`config.mk`:
```
export PLATFORM = asap7
export DESIGN_NAME = branch_cond_unit_flat
export DESIGN_NICKNAME = d
export VERILOG_FILES = /design/src/rtl/branch_cond_if.sv /design/src/rtl/branch_cond_unit.sv /design/src/flat_wrapper.sv
export SDC_FILE = /design/constraint.sdc
export NUM_CORES = 1
export LEC_CHECK = 0
export BUFFER_PORTS_ARGS = -buffer_cell BUFx2_ASAP7_75t_R
export CAP_MARGIN = 20
export CORE_AREA = 1 1 5.1 5.3
export CORNER = TC
export CTS_CLUSTER_DIAMETER = 20
export DETAILED_ROUTE_END_ITERATION = 16
export DIE_AREA = 0 0 6.1 6.3
export GPL_TIMING_DRIVEN = 0
export HOLD_SLACK_MARGIN = 6.0
export MAX_ROUTING_LAYER = M5
export SYNTH_ARGS = -nofsm -noshare
export SYNTH_HDL_FRONTEND = slang
export SYNTH_SLANG_ARGS = --single-unit
```
`constraint.sdc`:
```
# times in ps, capacitances in fF
create_clock -name clk -period 210 [get_ports clk]
set_input_delay 42 -clock clk [delete_from_list [all_inputs] [get_ports clk]]
set_output_delay 42 -clock clk [all_outputs]
set_load 2 [all_outputs]
```
`src/rtl/branch_cond_if.sv`:
```
// ----------------------------------------------------------------------------
// branch_cond_if
// Bundles the flag inputs, decode-stage branch fields and the registered
// control outputs of the Bicc condition unit. The master side is whatever
// drives decode (datapath or testbench); the slave side is branch_cond_unit.
// ----------------------------------------------------------------------------
interface branch_cond_if;
   // Flags and decode-stage fields presented to the unit
   logic [3:0] flags;          // registered flags: bit3=N, bit2=Z, bit1=V, bit0=C
   logic       step;           // instruction at decode retires this cycle
   logic       br_valid;       // instruction at decode is a Bicc
   logic [3:0] cond;           // Bicc cond field, instr[28:25]
   logic       annul;          // Bicc a bit, instr[29]
   logic [3:0] alu_flags;      // flags being produced by the ALU this cycle
   logic       alu_flags_ld;   // flag register load enable this cycle

   // Registered controls towards fetch/NPC logic
   logic       taken;          // one-cycle pulse: resolved branch is taken
   logic       in_delay_slot;  // instruction now at decode is a delay slot
   logic       annul_slot;     // delay-slot instruction must be squashed
   logic       dcti_err;       // sticky: Bicc seen in a delay slot

   modport master (
      output flags, step, br_valid, cond, annul, alu_flags, alu_flags_ld,
      input  taken, in_delay_slot, annul_slot, dcti_err
   );

   modport slave (
      input  flags, step, br_valid, cond, annul, alu_flags, alu_flags_ld,
      output taken, in_delay_slot, annul_slot, dcti_err
   );
endinterface : branch_cond_if

```
`src/rtl/branch_cond_unit.sv`:
```
// ----------------------------------------------------------------------------
// branch_cond_unit
// Resolves SPARC Bicc conditions against the N Z V C flags and tracks the
// delayed-branch slot (including annulment) for the fetch/NPC control.
//
// Configuration macro:
//   FLAG_BYPASS_EN  - when defined, the ALU flags being loaded this cycle are
//                     forwarded into condition evaluation, so a cc-setting
//                     instruction may be immediately followed by a Bicc.
//                     When undefined, only the flag register is consulted and
//                     alu_flags / alu_flags_ld are ignored.
// ----------------------------------------------------------------------------
module branch_cond_unit (
   input logic          clk,
   input logic          rst_n,
   branch_cond_if.slave bus
);

   typedef enum logic [1:0] {
      ST_IDLE  = 2'd0,   // no branch pending
      ST_SLOT  = 2'd1,   // delay-slot instruction executes
      ST_ASLOT = 2'd2    // delay-slot instruction is annulled
   } state_e;

   // Bicc cond field encodings that need special handling
   localparam logic [3:0] COND_BA = 4'b1000;

   state_e     state_q;
   logic       taken_q;
   logic       in_delay_slot_q;
   logic       annul_slot_q;
   logic       dcti_err_q;

   logic [3:0] eff_flags;
   logic       cond_true;
   logic       annul_next;

   // Select the flags the condition is evaluated against
`ifdef FLAG_BYPASS_EN
   always_comb begin
      eff_flags = bus.alu_flags_ld ? bus.alu_flags : bus.flags;
   end
`else
   logic unused_bypass;
   assign unused_bypass = ^{bus.alu_flags, bus.alu_flags_ld};

   always_comb begin
      eff_flags = bus.flags;
   end
`endif

   // Decode the Bicc condition: cond[2:0] picks the base test, cond[3] inverts
   always_comb begin
      logic n_f, z_f, v_f, c_f;
      logic base;
      n_f = eff_flags[3];
      z_f = eff_flags[2];
      v_f = eff_flags[1];
      c_f = eff_flags[0];
      // NOTE: every combinational output gets a default before the case so
      // no path leaves it unassigned and no latch is inferred.
      base = 1'b0;
      case (bus.cond[2:0])
         3'b000:  base = 1'b0;               // BN   / BA
         3'b001:  base = z_f;                // BE   / BNE
         3'b010:  base = z_f | (n_f ^ v_f);  // BLE  / BG
         3'b011:  base = n_f ^ v_f;          // BL   / BGE
         3'b100:  base = c_f | z_f;          // BLEU / BGU
         3'b101:  base = c_f;                // BCS  / BCC
         3'b110:  base = n_f;                // BNEG / BPOS
         3'b111:  base = v_f;                // BVS  / BVC
         default: base = 1'b0;
      endcase
      cond_true = base ^ bus.cond[3];
   end

   // The slot is annulled when a=1 and the branch is untaken, or for BA,a
   always_comb begin
      annul_next = bus.annul & (~cond_true | (bus.cond == COND_BA));
   end

   // Slot-tracking FSM with registered control outputs
   always_ff @(posedge clk or negedge rst_n) begin
      if (!rst_n) begin
         state_q         <= ST_IDLE;
         taken_q         <= 1'b0;
         in_delay_slot_q <= 1'b0;
         annul_slot_q    <= 1'b0;
         dcti_err_q      <= 1'b0;
      end else begin
         // NOTE: state registers use non-blocking assignments so every
         // register samples the pre-edge values regardless of statement order.
         taken_q <= 1'b0;
         case (state_q)
            ST_IDLE: begin
               if (bus.step && bus.br_valid) begin
                  taken_q         <= cond_true;
                  in_delay_slot_q <= 1'b1;
                  annul_slot_q    <= annul_next;
                  state_q         <= annul_next ? ST_ASLOT : ST_SLOT;
               end
            end
            ST_SLOT, ST_ASLOT: begin
               // Stalled slots hold; a retiring slot returns to IDLE and a
               // Bicc sitting in the slot is a DCTI couple, never evaluated.
               if (bus.step) begin
                  state_q         <= ST_IDLE;
                  in_delay_slot_q <= 1'b0;
                  annul_slot_q    <= 1'b0;
                  if (bus.br_valid) begin
                     dcti_err_q <= 1'b1;
                  end
               end
            end
            default: begin
               state_q         <= ST_IDLE;
               in_delay_slot_q <= 1'b0;
               annul_slot_q    <= 1'b0;
            end
         endcase
      end
   end

   assign bus.taken         = taken_q;
   assign bus.in_delay_slot = in_delay_slot_q;
   assign bus.annul_slot    = annul_slot_q;
   assign bus.dcti_err      = dcti_err_q;

endmodule : branch_cond_unit

```
`src/flat_wrapper.sv`:
```
// flat-port wrapper written by rule: the top's interface ports become plain ports
module branch_cond_unit_flat 
  (clk, rst_n, bus_flags, bus_step, bus_br_valid, bus_cond, bus_annul, bus_alu_flags, bus_alu_flags_ld, bus_taken, bus_in_delay_slot, bus_annul_slot, bus_dcti_err);
  branch_cond_if bus_i ();
  input logic clk;
  input logic rst_n;
  input wire logic [$bits(bus_i.flags)-1:0] bus_flags;
  input wire logic [$bits(bus_i.step)-1:0] bus_step;
  input wire logic [$bits(bus_i.br_valid)-1:0] bus_br_valid;
  input wire logic [$bits(bus_i.cond)-1:0] bus_cond;
  input wire logic [$bits(bus_i.annul)-1:0] bus_annul;
  input wire logic [$bits(bus_i.alu_flags)-1:0] bus_alu_flags;
  input wire logic [$bits(bus_i.alu_flags_ld)-1:0] bus_alu_flags_ld;
  output wire logic [$bits(bus_i.taken)-1:0] bus_taken;
  output wire logic [$bits(bus_i.in_delay_slot)-1:0] bus_in_delay_slot;
  output wire logic [$bits(bus_i.annul_slot)-1:0] bus_annul_slot;
  output wire logic [$bits(bus_i.dcti_err)-1:0] bus_dcti_err;
  assign bus_i.flags = bus_flags;
  assign bus_i.step = bus_step;
  assign bus_i.br_valid = bus_br_valid;
  assign bus_i.cond = bus_cond;
  assign bus_i.annul = bus_annul;
  assign bus_i.alu_flags = bus_alu_flags;
  assign bus_i.alu_flags_ld = bus_alu_flags_ld;
  assign bus_taken = bus_i.taken;
  assign bus_in_delay_slot = bus_i.in_delay_slot;
  assign bus_annul_slot = bus_i.annul_slot;
  assign bus_dcti_err = bus_i.dcti_err;
  branch_cond_unit u_core (.clk(clk), .rst_n(rst_n), .bus(bus_i));
endmodule
```
==> summary.md, run 1 <==
| Metric | Value |
|---|---|
| Clock Skew | 2.07 ps |
| Synth top area share | 35.9% |
| Number of buffers added on ports | 16 |
| Most frequent cells in the layout | 21 x BUFx2, 8 x INVx1, 5 x DFFASRHQNx1, 5 x TIEHIx1, 4 x NAND2x1 |
| Setup Fix Bufs, Post-CTS | 0 |
| H-Tree Depth | 1 |
| All-layer global routing usage | 4.67% |
| Actual slew at the worst max-slew pin | 59.3 ps |
| R2R Path End | u_core.state_q[1] |
| DP HPWL | 83 um |
| R2r setup slk | 20 ps |
| Crit Path Class | in -> reg |
| Most common cell after layout, fill and taps aside | BUFx2 |
| GR Overflow Total | 0 |
| Ys Warns | 1 |
| Final setup fails | 0 |
| Clk slew on worst S/H paths | 13 ps |
| Slew Viols, Final | 0 |
| Rows | 15 |
| CTS Root Cell | BUFx2 |
| I/O pin cnt | 22 |
| Post-route ant nets | 0 |
| DR WL/cell | 0.958 um |
| Tcrit/Tclk final | 97.4% |
| Latest clock arrival within the worst-skew pair | 36 ps |
| Synth area leader | DFFASRHQNx1 |
| Placed cells | 91 |
| Post-synthesis compound-gate area fraction | 25.7% |
| Final total power | 95.4 uW |
| Max VDD drop | 2.49 mV |
| Antenna Cells | 0 |
| Fin nets | 85 |
| R2R cell count | 3 |
| Fillers | 105 |
| Crit end category | flip-flop |
| Lkg Pwr | 5.17 nW |
| Core Util, Final | 47.9% |
| GPL Wtd Cong | 0.518 |
| Critical Path RT | 239 ps |
| Vias in the first global route | 423 |
| Post-Synthesis Mean Instance Area | 0.129 um2 |
| DRC errors left | 0 |
| Place WS | -32.9 ps |
| Fmax | 4890 MHz |
| 1st-iter DRT viols | 4 |
| Final wirelength | 92 um |
| Unique masters post-synth | 19 |
| Initial Util | 32.2% |
| Die height | 6.30 um |
| Unrepaired setup endpoints after global routing | no |
| Launch point of the worst reg-to-reg path | u_core.state_q[0] |
| Max-cap viol count | 0 |
| Core box area | 16.4 um2 |
| Crit-path max FO | 6 |
| Die Area | 38.4 um2 |
| Max-slew headroom | 81.5% |
| Via count | 410 |
| Die X | 6.10 um |
| Synth Cell Area | 5.28 um2 |
| CTS Buffer Depth | 2 |
| CP arrival | 234 ps |
| Cts bufs inserted | 3 |
| Largest family of logic cells by synthesized area | compound AO/OA/AOI/OAI gates |
| Hold WS | 13.1 ps |
| Share of cells above drive strength 1 | 50.0% |
| FF+latch count, synth | 5 |
| Via density | 4.27 |
| Ys flop type | DFFASRHQNx1 |
| CTS tree | done |
| Worst Setup Slack, final | 5.48 ps |
| Fin cells | 96 |
| Synth Instances | 41 |
| Count of final hold-check violations | 0 |
| Startpoint Class | input pin |
| Power per standard cell area | 12,100 mW/mm2 |
| XOR/XNOR Fraction of Synth Area | 9.12% |
| TritonRoute pass-1 iters | 4 |
| Final Critical Period | 205 ps |
| Status | completed |
| HP Class | in -> async |
| Synth area leaders | DFFASRHQNx1 36%, INVx1 6.6%, NAND2x1 6.6% |
| Post-synthesis sequential area ratio | 35.9% |
| Pin count of the biggest net entering global routing | 7 |
| First-pass GRT wire length | 165 um |
| Adder-cell share of the synthesized area | 2.49% |
| Area growth, synth to finish | 48.9% |
| Clk sinks | 5 |
| Cts repair resizes | 0 |
| Simple-gate share of the synthesized area | 19.3% |
| Async S/R FF share, synth | 100% |
==> power by group <==
group          internal (mW)  switching (mW)
registers             0.0278         0.00297
clock network         0.0190          0.0119
logic                 0.0183          0.0154
total                 0.0652          0.0302
==> per-layer routing <==
metal / share of wire, % / GRT usage [%] / wire length, um / vias up
M1: - / - / - / 180
M2: 38 / 6.62 / 35 / 199
M3: 46 / 6.10 / 42 / 22
M4: 7.6 / 1.38 / 7 / 9
M5: 8.7 / 3.81 / 8 / 0
M6: 0 / - / 0 / 0
M7: 0 / - / 0 / -
==> cells by family (layout without fill, tap and decap cells) <==
group	Yosys count	in the layout
AO/OA/AOI/OAI	12	12
XOR/XNOR	3	3
adder cells (fa/ha/maj)	1	1
flip-flops	5	5
AND/OR/NAND/NOR	11	11
buffers and inverters	8	29
other	1	5
==> what timing repair did <==
action	in CTS	in global routing
setup endpoints to repair	0	0
endpoints found under the hold margin	5	0
hold buffers	1	0
==> worst max path at each step <==
stage                                 start                 to  depth (start not counted)
after floorplan                bus_flags[3]  u_core.state_q[1]                          6
after global placement          bus_cond[2]  u_core.state_q[1]                          7
after detailed placement        bus_cond[2]  u_core.state_q[1]                          7
after CTS                       bus_cond[2]  u_core.state_q[1]                          7
after global routing      u_core.state_q[1]     bus_annul_slot                          2
final                           bus_cond[2]  u_core.state_q[1]                          7
==> critical path: stages <==
cell and delay (ps):
BUFx2 24, AND2x4 22, AO21x1 20, AO32x1 29
OA21x2 30, OA21x2 29, AO33x2 38
==> per-stage QoR <==
| step | cell area, um2 | setup TNS [ps] |
|---|---|---|
| 6_report | 7.86 | 0 |
| 5_1_grt | 7.86 | 0 |
| 4_1_cts | 7.86 | 0 |
| 3_5_place_dp | 7.49 | -83.8 |
| 3_3_place_gp | 7.49 | -85.3 |
| 2_1_floorplan | 5.45 | 0 |
==> cell usage after synthesis, types with 2 or more instances <==
cell type    number
DFFASRHQNx1       5
NAND2x1           4
INVx1             8
XOR2x2            2
AOI21x1           2
AO21x1            3
OAI21x1           2
AND2x2            3
OA21x2            2
==> sequential cells by signal, summed over array words and instances (netlist names) <==
name                      flops
u_core.bus.dcti_err           1
u_core.bus.in_delay_slot      1
u_core.bus.taken              1
u_core.state_q                2
==> layout make-up <==
class                           instances  area (um2)  share of cell area (%)
Tap cell                               30       0.875                    11.1
Sequential cell                         5        1.90                    24.1
Tie cell                                5       0.219                    2.78
Clock buffer                            4       0.292                    3.71
Inverter                                8       0.350                    4.45
Timing Repair Buffer                   17        1.24                    15.8
Multi-Input combinational cell         27        2.99                    38.0
(Power assumes the default switching activity.)
==> run 2: changes to the inputs <==
--- a/config.mk
+++ b/config.mk
@@ -7,11 +7,11 @@
 export LEC_CHECK = 0
 export BUFFER_PORTS_ARGS = -buffer_cell BUFx2_ASAP7_75t_R
 export CAP_MARGIN = 20
-export CORE_AREA = 1 1 5.1 5.3
+export CORE_AREA = 1 1 5.3 5.5
 export CORNER = TC
 export CTS_CLUSTER_DIAMETER = 20
 export DETAILED_ROUTE_END_ITERATION = 16
-export DIE_AREA = 0 0 6.1 6.3
+export DIE_AREA = 0 0 6.3 6.5
 export GPL_TIMING_DRIVEN = 0
 export HOLD_SLACK_MARGIN = 6.0
 export MAX_ROUTING_LAYER = M5
==> run 2 against run 1 <==
First-iteration DRC count shrank 100%. Register-to-register slack about the same. Worst hold slack improved by 1.7 ps. Critical path type unchanged. Clock skew fell by 0.36 ps.
==> summary.md, run 2 (synthesis gave the netlist of run 1 again) <==
| Metric | Value |
|---|---|
| Status | completed (unchanged) |
| H-Tree Depth | 1 (unchanged) |
| Die Area | 41.0 um2 (was 38.4 um2) |
| Fmax | 4830 MHz (was 4890 MHz) |
| Clk slew on worst S/H paths | 12 ps (was 13 ps) |
| Slew Viols, Final | 0 (unchanged) |
| Biggest register | u_core.state_q (unchanged) |
| Sw Ratio | 31.0% (was 31.7%) |
| Internal power | 65.1 uW (was 65.2 uW) |
| CTS tree | done (unchanged) |
| Most common cell after layout, fill and taps aside | BUFx2 (unchanged) |
| Power per standard cell area | 11,900 mW/mm2 (was 12,100 mW/mm2) |
| Final Critical Period | 207 ps (was 205 ps) |
| Max VDD drop | 3.33 mV (was 2.49 mV) |
| Crit-path max FO | 6 (unchanged) |
| Clock Skew | 1.72 ps (was 2.07 ps) |
| Vias in the first global route | 438 (was 423) |
| Pin count of the biggest net entering global routing | 7 (unchanged) |
| Clk sinks | 5 (unchanged) |
| Die X | 6.30 um (was 6.10 um) |
| Max FFs per register | 2 (unchanged) |
| All-layer global routing usage | 4.30% (was 4.67%) |
| DR WL/cell | 0.918 um (was 0.958 um) |
| Critical path cell sequence | BUFx2 -> AND2x4 -> AO21x1 -> AO32x1 -> OA21x2 -> OA21x2 -> AO33x2 (unchanged) |
| Actual slew at the worst max-slew pin | 55.2 ps (was 59.3 ps) |
| First-pass GRT wire length | 164 um (was 165 um) |
| Logic pwr share | 35.8% (was 35.3%) |
| Placed cells | 93 (was 91) |
| I/O pin cnt | 22 (unchanged) |
| Final wirelength | 90 um (was 92 um) |
| Lkg Pwr | 5.17 nW (about the same) |
| Max-cap viol count | 0 (unchanged) |
| TritonRoute pass-1 iters | 1 (was 4) |
| Sequential share of power | 32.5% (was 32.3%) |
| Worst path max stage delay | 38 ps (about the same) |
| R2r setup slk | 22 ps (was 20 ps) |
| Clk pwr share | 31.7% (was 32.4%) |
| Fin nets | 85 (unchanged) |
| Switch Pwr | 29.3 uW (was 30.2 uW) |
| Worst Setup Slack, final | 2.79 ps (was 5.48 ps) |
| Count of final hold-check violations | 0 (unchanged) |
| Share of cells above drive strength 1 | 50.0% (unchanged) |
| Crit end category | flip-flop (unchanged) |
| CP arrival | 235 ps (was 234 ps) |
| CTS Buffer Depth | 2 (unchanged) |
| Rows | 16 (was 15) |
| Crit Path Class | in -> reg (unchanged) |
| Core box area | 18.4 um2 (was 16.4 um2) |
| Via density | 4.28 (was 4.27) |
| Antenna Cells | 0 (unchanged) |
| Startpoint Class | input pin (unchanged) |
| Sequential cell area | 1.90 um2 (unchanged) |
| Latest clock arrival within the worst-skew pair | 35 ps (was 36 ps) |
| Critical Path RT | 238 ps (was 239 ps) |
| Unrepaired setup endpoints after global routing | no (unchanged) |
| Post-route ant nets | 0 (unchanged) |
| Max-slew headroom | 82.7% (was 81.5%) |
| HP Class | in -> async (unchanged) |
| DRC errors left | 0 (unchanged) |
| CTS Root Cell | BUFx2 (unchanged) |
| Place WS | -33.9 ps (was -32.9 ps) |
| Initial Util | 28.6% (was 32.2%) |
| GR Overflow Total | 0 (unchanged) |
| Worst path most repeated cell | OA21x2 (unchanged) |
| Final setup fails | 0 (unchanged) |
| Cts bufs inserted | 3 (unchanged) |
| 1st-iter DRT viols | 0 (was 4) |
| Cts repair resizes | 0 (unchanged) |
| Fin cells | 98 (was 96) |
| Number of buffers added on ports | 16 (unchanged) |
| GPL Wtd Cong | 0.530 (was 0.518) |
| Max stage delay cell, worst path | AO33x2 (unchanged) |
| Area growth, synth to finish | 50.0% (was 48.9%) |
| Via count | 419 (was 410) |
| Tcrit/Tclk final | 98.7% (was 97.4%) |
| Fillers | 111 (was 105) |
| DP HPWL | 81.1 um (was 83 um) |
| Area of the multi-input gates | 2.99 um2 (unchanged) |
| Most frequent cells in the layout | 21 x BUFx2, 8 x INVx1, 5 x DFFASRHQNx1, 5 x TIEHIx1, 4 x NAND2x1 (unchanged) |
| Die height | 6.50 um (was 6.30 um) |
run 2: cell counts in the layout (fill, tap and decap cells not counted):
Identical to the previous run, type by type.
run 2: critical path: cells and delay by family:
family | cells | cell delay (ps)
AND/OR/NAND/NOR | 1 | 22
buffers and inverters | 1 | 24
AO/OA/AOI/OAI | 5 | 146
run 2: final cells by class:
cell class,count,share of cell area (%)
clock buffer,4,3.68
inverter,8,4.42
multi-input combinational,27,37.8
sequential,5,23.9
tap,32,11.8
tie,5,2.76
timing repair buffer,17,15.7
run 2: per-stage QoR:
stage                     TNS (ps)  util [%]  hold slack [ps]  power [mW]  instance area, um2
final                            0      43.0             14.7      0.0945                7.92
after global routing             0      43.0             15.4      0.0989                7.92
after CTS                        0      43.0             14.7      0.0958                7.92
after detailed placement     -85.6      41.0             38.6      0.0650                7.55
after global placement       -85.3      41.0             38.5      0.0647                7.55
after floorplan                  0         -             20.8      0.0536                5.45
run 2: path summary, 6_finish.rpt:
check,endpoint,cells after the start,from
worst max-delay path,u_core.state_q[1],7,bus_cond[2]
worst min-delay path,u_core.bus.in_delay_slot,2,rst_n
worst max register to register,u_core.state_q[1],3,u_core.state_q[0]
worst min register to register,u_core.bus.dcti_err,2,u_core.bus.dcti_err
max in group asynchronous,u_core.bus.taken,2,rst_n
min in group clk,u_core.state_q[0],3,bus_annul
run 2: layer usage:
metal,vias up,wire length [um],track usage [%]
M4,6,7,1.40
M1,180,-,-
M6,0,0,-
M2,206,39,6.77
M7,-,0,-
M3,27,34,5.17
M5,0,8,3.28
run 2: power by group through the flow:
stage	clock, mW	combinational, mW	sequential, mW
after floorplan	0	0.0228	0.0309
after global placement	0	0.0335	0.0312
after detailed placement	0	0.0338	0.0312
after CTS	0.0308	0.0342	0.0308
after global routing	0.0322	0.0358	0.0309
final	0.0300	0.0338	0.0307
run 2: timing repair:
| action | 4_1_cts | 5_1_grt |
|---|---|---|
| hold buffers | 1 | 0 |
| setup buffers | 0 | 0 |
| setup endpoints to repair | 0 | 1 |
| hold endpoints to repair | 5 | 0 |
==> run 3: changes to the inputs <==
--- a/config.mk
+++ b/config.mk
@@ -5,13 +5,13 @@
 export SDC_FILE = /design/constraint.sdc
 export NUM_CORES = 1
 export LEC_CHECK = 0
-export BUFFER_PORTS_ARGS = -buffer_cell BUFx2_ASAP7_75t_R
 export CAP_MARGIN = 20
 export CORE_AREA = 1 1 5.3 5.5
 export CORNER = TC
 export CTS_CLUSTER_DIAMETER = 20
 export DETAILED_ROUTE_END_ITERATION = 16
 export DIE_AREA = 0 0 6.3 6.5
+export DONT_BUFFER_PORTS = 1
 export GPL_TIMING_DRIVEN = 0
 export HOLD_SLACK_MARGIN = 6.0
 export MAX_ROUTING_LAYER = M5
==> run 3 against run 2 <==
Final area fell by 14%. Worst hold slack got worse by 0.094 ps. Total power down 8.9%. Utilization down 5.9 points. Maximum frequency increased by 10%. Wire length down 1.1%. Register-to-register slack about the same. Sequential share of layout area is 3.8 points higher. Critical path type is now reg -> reg. Critical endpoint unchanged. Largest cell class unchanged. Highest routed layer unchanged.
==> summary.md, run 3 (synthesis gave the netlist of run 1 again) <==
| Metric | Value |
|---|---|
| Vias in the first global route | 374 (was 438) |
| DRC errors left | 0 (unchanged) |
| Final Cell Area | 6.82 um2 (was 7.92 um2) |
| Place WS | -3.28 ps (was -33.9 ps) |
| GR Overflow Total | 0 (unchanged) |
| Crit path from | u_core.state_q[0] (was bus_cond[2]) |
| Count of final hold-check violations | 0 (unchanged) |
| Lkg Pwr | 4.00 nW (was 5.17 nW) |
| Cts bufs inserted | 3 (unchanged) |
| GPL Wtd Cong | 0.552 (was 0.530) |
| Fin cells | 83 (was 98) |
| Tcrit/Tclk final | 89.6% (was 98.7%) |
| Clk slew on worst S/H paths | 12 ps (about the same) |
| Worst setup path endpoint | u_core.state_q[1] (unchanged) |
| Die X | 6.30 um (unchanged) |
| Rows | 16 (unchanged) |
| R2r setup slk | 22 ps (about the same) |
| Max FFs per register | 2 (unchanged) |
| R2R Path End | u_core.state_q[1] (unchanged) |
| Critical Path RT | 227 ps (was 238 ps) |
| Clock Skew | 1.38 ps (was 1.72 ps) |
| Antenna Cells | 0 (unchanged) |
| DR WL/cell | 1.07 um (was 0.918 um) |
| Clk sinks | 5 (unchanged) |
| Core Util, Final | 37.0% (was 43.0%) |
| Fmax | 5320 MHz (was 4830 MHz) |
| Actual slew at the worst max-slew pin | 56.0 ps (was 55.2 ps) |
| Fin nets | 70 (was 85) |
| Biggest register | u_core.state_q (unchanged) |
| Most frequent cells in the layout | 8 x INVx1, 6 x BUFx2, 5 x DFFASRHQNx1, 5 x TIEHIx1, 4 x NAND2x1 (was 21 x BUFx2, 8 x INVx1, 5 x DFFASRHQNx1, 5 x TIEHIx1, 4 x NAND2x1) |
| Via density | 4.70 (was 4.28) |
| Die Area | 41.0 um2 (unchanged) |
| Setup Fix Bufs, Post-CTS | 0 (unchanged) |
| Placed cell areas | 6.39 um2 (was 7.55 um2) |
| 1st-iter DRT viols | 0 (unchanged) |
| R2R cell count | 3 (unchanged) |
| Max VDD drop | 3.54 mV (was 3.33 mV) |
| Worst Setup Slack, final | 21.9 ps (was 2.79 ps) |
| Most common cell after layout, fill and taps aside | INVx1 (was BUFx2) |
| TritonRoute pass-1 iters | 1 (unchanged) |
| DP HPWL | 76.5 um (was 81.1 um) |
| CTS Buffer Depth | 2 (unchanged) |
| Crit end category | flip-flop (unchanged) |
| All-layer global routing usage | 3.95% (was 4.30%) |
| I/O pin cnt | 22 (unchanged) |
| Slew Viols, Final | 0 (unchanged) |
| Startpoint Class | flip-flop (was input pin) |
| Crit-path max FO | 5 (was 6) |
| Max-cap viol count | 0 (unchanged) |
| CTS tree | done (unchanged) |
| Placed cells | 77 (was 93) |
| Latest clock arrival within the worst-skew pair | 35 ps (about the same) |
| Launch point of the worst reg-to-reg path | u_core.state_q[0] (unchanged) |
| Die height | 6.50 um (unchanged) |
| Final Critical Period | 188 ps (was 207 ps) |
| Final total power | 86.1 uW (was 94.5 uW) |
| Crit Path Class | reg -> reg (was in -> reg) |
| Final setup fails | 0 (unchanged) |
| Unrepaired setup endpoints after global routing | no (unchanged) |
| Core box area | 18.4 um2 (unchanged) |
| CP arrival | 205 ps (was 235 ps) |
| Area growth, synth to finish | 29.3% (was 50.0%) |
| H-Tree Depth | 1 (unchanged) |
| CTS Root Cell | BUFx2 (unchanged) |
| Post-route ant nets | 0 (unchanged) |
| Initial Util | 28.6% (unchanged) |
| HP Class | in -> async (unchanged) |
| Final wirelength | 89 um (was 90 um) |
| Status | completed (unchanged) |
| Pin count of the biggest net entering global routing | 7 (unchanged) |
| Max-slew headroom | 82.5% (was 82.7%) |
| Power per standard cell area | 12,600 mW/mm2 (was 11,900 mW/mm2) |
| Via count | 390 (was 419) |
| First-pass GRT wire length | 152 um (was 164 um) |
| Fillers | 95 (was 111) |
| Share of cells above drive strength 1 | 35.3% (was 50.0%) |
| Number of buffers added on ports | 0 (was 16) |
[run 3: repair_timing]
item | in CTS | in global routing
endpoints found under the hold margin | 5 | 0
gates resized for setup | 0 | 0
hold buffers | 2 | 0
[run 3: power by group]
part	switching (mW)	total [mW]	internal, mW
Combinational	0.0121	0.0250	0.0129
Sequential	0.00288	0.0307	0.0278
Clock	0.0113	0.0304	0.0190
[run 3: worst min path at each step]
stage / endpoint / slack, ps / cells after the start
CTS: u_core.state_q[1] / 15 / 2
detailed placement: u_core.bus.taken / 21 / 0
finish: u_core.state_q[1] / 15 / 2
global placement: u_core.bus.taken / 21 / 0
floorplan: u_core.bus.dcti_err / 21 / 0
global route: u_core.state_q[1] / 16 / 2
[run 3: final cells by class]
type | count | area (um2) | area share (%)
timing repair buffer | 2 | 0.146 | 2.14
sequential | 5 | 1.90 | 27.8
tie | 5 | 0.219 | 3.21
multi-input combinational | 27 | 2.99 | 43.8
tap | 32 | 0.933 | 13.7
clock buffer | 4 | 0.292 | 4.27
inverter | 8 | 0.350 | 5.13
[run 3: per-layer routing]
metal  vias to the layer above  wire length (um)  GRT usage [%]
M1                         150                 -              -
M2                         202                32           6.05
M3                          31                34           4.78
M4                           7                16           2.30
M5                           0                 6           2.11
M6                           0                 0              -
M7                           -                 0              -
[run 3: worst max-delay path, stage by stage, from the launching register on]
cell,delay [ps]
DFFASRHQNx1,76
AND3x1,39
AND2x2,26
AO33x2,29
[run 3: per-stage QoR]
stage          hold WS (ps)  TNS (ps)
2_1_floorplan          20.8         0
3_3_place_gp           20.9     -3.41
3_5_place_dp           20.9     -3.28
4_1_cts                14.7         0
5_1_grt                15.6         0
6_report               14.6         0
